[src/rtl/axis_pkt_gen.sv]
// AXI-Stream burst packet generator: emits pkt_num packets of pkt_len incrementing
// beats starting at seed, with an optional idle gap between packets.
module axis_pkt_gen #(
  parameter int DATA_WIDTH = 8,
  parameter int LEN_WIDTH  = 12,
  parameter int CNT_WIDTH  = 8,
  parameter int GAP_WIDTH  = 4
) (
  input  logic                  clk,
  input  logic                  rst,
  input  logic                  start,
  input  logic [LEN_WIDTH-1:0]  pkt_len,
  input  logic [CNT_WIDTH-1:0]  pkt_num,
  input  logic [GAP_WIDTH-1:0]  gap,
  input  logic [DATA_WIDTH-1:0] seed,
  output logic [DATA_WIDTH-1:0] m_tdata_out,
  output logic                  m_tvalid_out,
  input  logic                  m_tready_in,
  output logic                  m_last_out,
  output logic                  busy,
  output logic                  done,
  output logic [CNT_WIDTH-1:0]  pkt_sent,
  output logic [1:0]            o_dbg_state
);

  // Stream handshake: a beat transfers on a rising edge where m_tvalid_out and
  // m_tready_in are both 1. Valid is registered and never looks at ready; once
  // raised, data/last/valid hold until the transfer happens.

  typedef enum logic [1:0] {
    ST_IDLE = 2'd0,
    ST_SEND = 2'd1,
    ST_GAP  = 2'd2
  } state_t;

  state_t                r_state;
  logic [LEN_WIDTH-1:0]  r_len;
  logic [CNT_WIDTH-1:0]  r_num;
  logic [GAP_WIDTH-1:0]  r_gap;
  logic [GAP_WIDTH-1:0]  r_gap_cnt;
  logic [LEN_WIDTH-1:0]  r_beat;
  logic [DATA_WIDTH-1:0] r_data;
  logic                  r_valid;
  logic                  r_last;
  logic                  r_busy;
  logic                  r_done;
  logic [CNT_WIDTH-1:0]  r_pkt_sent;

  logic                  w_hs;
  logic                  w_accept;
  logic [LEN_WIDTH-1:0]  w_beat_next;
  logic [LEN_WIDTH-1:0]  w_len_m1;
  logic [CNT_WIDTH-1:0]  w_pkt_next;
  logic                  w_final;

  assign w_hs        = r_valid & m_tready_in;
  assign w_accept    = start && (pkt_len != '0) && (pkt_num != '0);
  assign w_beat_next = r_beat + LEN_WIDTH'(1);
  assign w_len_m1    = r_len - LEN_WIDTH'(1);
  assign w_pkt_next  = r_pkt_sent + CNT_WIDTH'(1);
  // pkt_sent doubles as the packet index within the burst.
  assign w_final     = (w_pkt_next == r_num);

  always_ff @(posedge clk or negedge rst) begin
    if (!rst) begin
      r_state    <= ST_IDLE;
      r_len      <= '0;
      r_num      <= '0;
      r_gap      <= '0;
      r_gap_cnt  <= '0;
      r_beat     <= '0;
      r_data     <= '0;
      r_valid    <= 1'b0;
      r_last     <= 1'b0;
      r_busy     <= 1'b0;
      r_done     <= 1'b0;
      r_pkt_sent <= '0;
    end else begin
      r_done <= 1'b0;
      case (r_state)
        ST_IDLE: begin
          if (w_accept) begin
            r_len      <= pkt_len;
            r_num      <= pkt_num;
            r_gap      <= gap;
            r_beat     <= '0;
            r_pkt_sent <= '0;
            r_data     <= seed;
            r_valid    <= 1'b1;
            r_last     <= (pkt_len == LEN_WIDTH'(1));
            r_busy     <= 1'b1;
            r_state    <= ST_SEND;
          end
        end
        ST_SEND: begin
          if (w_hs) begin
            r_data <= r_data + DATA_WIDTH'(1);
            if (r_last) begin
              r_beat     <= '0;
              r_pkt_sent <= w_pkt_next;
              if (w_final) begin
                r_state <= ST_IDLE;
                r_valid <= 1'b0;
                r_last  <= 1'b0;
                r_busy  <= 1'b0;
                r_done  <= 1'b1;
              end else if (r_gap == '0) begin
                r_last <= (r_len == LEN_WIDTH'(1));
              end else begin
                r_state   <= ST_GAP;
                r_valid   <= 1'b0;
                r_last    <= 1'b0;
                r_gap_cnt <= r_gap - GAP_WIDTH'(1);
              end
            end else begin
              r_beat <= w_beat_next;
              r_last <= (w_beat_next == w_len_m1);
            end
          end
        end
        ST_GAP: begin
          // Counter loaded with gap-1 so valid stays low for exactly gap cycles.
          if (r_gap_cnt == '0) begin
            r_state <= ST_SEND;
            r_valid <= 1'b1;
            r_last  <= (r_len == LEN_WIDTH'(1));
          end else begin
            r_gap_cnt <= r_gap_cnt - GAP_WIDTH'(1);
          end
        end
        default: begin
          r_state <= ST_IDLE;
          r_valid <= 1'b0;
          r_last  <= 1'b0;
          r_busy  <= 1'b0;
        end
      endcase
    end
  end

  assign m_tdata_out  = r_data;
  assign m_tvalid_out = r_valid;
  assign m_last_out   = r_last;
  assign busy         = r_busy;
  assign done         = r_done;
  assign pkt_sent     = r_pkt_sent;
  assign o_dbg_state  = r_state;

endmodule

[config.mk]
export PLATFORM = asap7
export DESIGN_NAME = axis_pkt_gen
export DESIGN_NICKNAME = d
export VERILOG_FILES = /design/src/rtl/axis_pkt_gen.sv
export SDC_FILE = /design/constraint.sdc
export NUM_CORES = 1
export LEC_CHECK = 0
export BUFFER_PORTS_ARGS = -buffer_cell BUFx4_ASAP7_75t_R
export CORE_MARGIN = 1
export CORE_UTILIZATION = 45
export CORNER = TC
export CTS_CLUSTER_DIAMETER = 10
export DETAILED_ROUTE_END_ITERATION = 6
export GPL_ROUTABILITY_DRIVEN = 0
export PLACE_DENSITY = 0.73
export SLEW_MARGIN = 10
export SYNTH_ARGS = -nofsm -noshare
export SYNTH_HDL_FRONTEND = slang
export SYNTH_SLANG_ARGS = --single-unit
[constraint.sdc]
# times in ps, capacitances in fF
create_clock -name clk -period 340 [get_ports clk]
set_input_delay 51 -clock clk [delete_from_list [all_inputs] [get_ports clk]]
set_output_delay 51 -clock clk [all_outputs]
set_load 2 [all_outputs]
==> out/qor.yml <==
detailed_routing:
  first_iter_violations: 81
  vias_per_cell: 6.615
  routed_wl_mm: 1.214
  dr.pass1.iters: 4
  drc_errors: 0
  ant_nets: 0
  wire_per_inst_um: 1.770
  wl_m3_um: 588
  wl_m2_um: 474
  dr_wl_m4_um: 118
  highest_layer: "M5"
  vias: 4538
timing:
  finalSetupViolCount: 1
  slew_violations: 0
  slew_headroom: 0.5293
  hold_violations: 0
  rsz0062_at_grt: "true"
  fin_worst_skew_ps: 3.572
  whs_ps: 12.97
  fin_ws_ps: -0.6004
  max_clock_freq_mhz: 2936
  tns_ps: -0.6004
  fin_crit_ps: 340.6
  worstMarginPinSlew_ps: 150.6
  period_share: 1.002
logic_synthesis:
  avgSynthCellArea_um2: 0.1383
  netlist_instances: 435
  synth_common_cells: "61 x DFFASRHQNx1, 59 x AO21x1, 38 x INVx1, 36 x NOR2x1, 28 x XNOR2x2"
  yosysTopAreaCellShare: 0.3843
  ys_seq_elements: 61
  ys_types: 39
  synth-seq-area-share: 0.3843
  synth.cell_area_um2: 60.17
  synth_top_cells_by_area: "DFFASRHQNx1 38%, AO21x1 8.6%, XNOR2x2 7.5%, NOR2x1 5.2%, OA21x2 4.2%"
  yosysWarnings: 1
  yosysTopAreaCell: "DFFASRHQNx1"
  yosysMostFrequentCell: "DFFASRHQNx1"
  synthArstFlopShare: 1.000
  synthFlopType: "DFFASRHQNx1"
critical_path:
  cpPeakStageDelay_ps: 63
  worstSetupStartpoint: "r_beat[2]"
  worstPathCellList: "OR5x1, OR3x1, OR4x1, BUFx3, NOR2x1, XNOR2x2, XNOR2x1, AO211x2"
  slowest_stage: "DFFASRHQNx1"
  r2r-start: "r_beat[2]"
  crit_buf_inv: 1
  cp.required_ps: 385
  cp-start-kind: "flop"
  worst_ep_arrival_time_ps: 386
  crit_type: "reg2reg"
  critPathTopFamily: "simple AND/OR/NAND/NOR gates"
  end_kind: "flop"
  crit_path_max_fanout: 4
power_and_ir_drop:
  p_total_uw: 1444
  p_int_uw: 880.3
  cellLeakagePower_uw: 0.06019
  netSwitchingPower_uw: 563.3
  powerDensity_nw_per_um2: 18880
  p_seq_frac: 0.274
  clockPowerShare: 0.118
  peakVddDrop_mv: 5.623
  power_frac_comb: 0.609
  sw_frac_of_total: 0.3902
cells_and_area:
  area.growth.synth_to_final_pct: 27.09
  fin_util: 0.5863
  nets: 633
  drive_gt1_frac: 0.3804
  nFillCells: 704
  diodes: 0
placement:
  place_ws_ps: -3.015
  hpwlAfterDp_um: 951.8
  port_buffers: 57
cts:
  clockBufferDepth: 2
  cts_tree: "done"
  clock_latency_ps: 63
  h-tree-depth: 3
  root_buffer: "BUFx4"
  cts_buffers: 9
  cts_sinks: 61
  clk_pin_slew_worst_paths_ps: 21
floorplanning:
  fp.dieArea_um2: 184.0
  die_w_um: 13.56
  die_h_um: 13.56
  initial_core_util: 0.4613
  top_level_ports: 58
  rows: 42
  core_area_um2: 130.4
global_route:
  grt_max_degree: 62
  grtUsageTotal: 0.08520
  first_global_vias: 4288
  grt_pass1_wl_mm: 1.997
  grt_overflow: 0
worst_hold_path:
  hold_path.class: "in2async"
run_status:
  outcome: "complete, but fails checks"
  violations: "negative setup slack"
flow_run:
  maxCapViolCount: 0
-- logic make-up after synthesis --
logic type | share of synthesized area
and+or+nand+nor | 0.2222
AOI/OAI and AO/OA | 0.2297
buffers and inverters | 0.06470
DFF | 0.3843
xor gates and xnor gates | 0.09620
adders and majority gates | 0.002181
other | 0.0007269
-- power groups by stage --
stage	logic (µW)	registers (µW)	clock network, µW
floorplan	672	401	0
global placement	858	399	0
detailed placement	869	401	0
CTS	872	395	172
global route	919	402	180
finish	879	395	170
-- per-stage QoR --
| step | cell area (µm²) | cells |
|---|---|---|
| 2_1_floorplan | 62.85 | 495 |
| 3_3_place_gp | 74.14 | 667 |
| 3_5_place_dp | 74.14 | 667 |
| 4_1_cts | 76.21 | 685 |
| 5_1_grt | 76.47 | 686 |
| 6_report | 76.47 | 686 |
-- what timing repair did --
item | CTS | global route
pin swaps | 9 | 10
setup buffers | 2 | 1
setup endpoints to repair | 4 | 6
gates resized for setup | 2 | 3
hold buffers | 0 | 0
hold endpoints to repair | 0 | 0
-- layout by cell type (no fill, tap or decap), types with 2 or more instances in the layout --
master,n
OA21x2,25
NAND2x2,2
INVx1,38
DFFASRHQNx1,61
AOI211x1,4
XOR2x2,7
BUFx10,3
AO21x2,2
AO21x1,58
TIEHIx1,61
AND2x2,15
AND3x1,25
NOR2x1,36
OR5x1,3
OR3x1,16
NAND2x1,12
BUFx4,66
AO211x2,3
BUFx3,51
INVx3,2
OAI21x1,16
OAI22x1,4
AND5x1,3
AOI22x1,2
BUFx6f,8
AOI21x1,6
XNOR2x2,28
OA211x2,5
BUFx2,2
OR4x1,8
AND4x1,16
OR2x2,4
-- registers in the layout (all words and copies together), names as in the netlist --
register,flops
m_last_out,1
r_num,8
done,1
m_tdata_out,8
r_len,12
busy,1
pkt_sent,8
o_dbg_state,1
r_beat,12
m_tvalid_out,1
r_gap_cnt,4
r_gap,4
-- cell type report --
class                      count  area (µm²)  area share
clock buffer                  14       1.677     0.02193
clock inverter                 2      0.1458    0.001907
inverter                      39       1.720     0.02250
multi-input combinational    309       33.24      0.4347
sequential                    61       23.12      0.3024
tap                           84       2.449     0.03203
tie                           61       2.668     0.03489
timing repair buffer         116       11.45      0.1497
-- path summary, 6_finish.rpt --
check                            endpoint  slack (ps)  cells after the start
min reg2reg                m_tdata_out[3]          67                      1
min in group clk                 r_gap[1]          14                      2
max in group asynchronous            done         288                      1
max                            m_last_out        -0.6                      8
max reg2reg                    m_last_out        -0.6                      8
min                              r_len[5]          13                      1
-- routing by layer --
metal	track usage	vias up
M3	0.1686	240
M6	0	0
M7	0	-
M5	0.02366	0
M4	0.02944	39
M1	-	1773
M2	0.1961	2486
(Power assumes the default switching activity.)
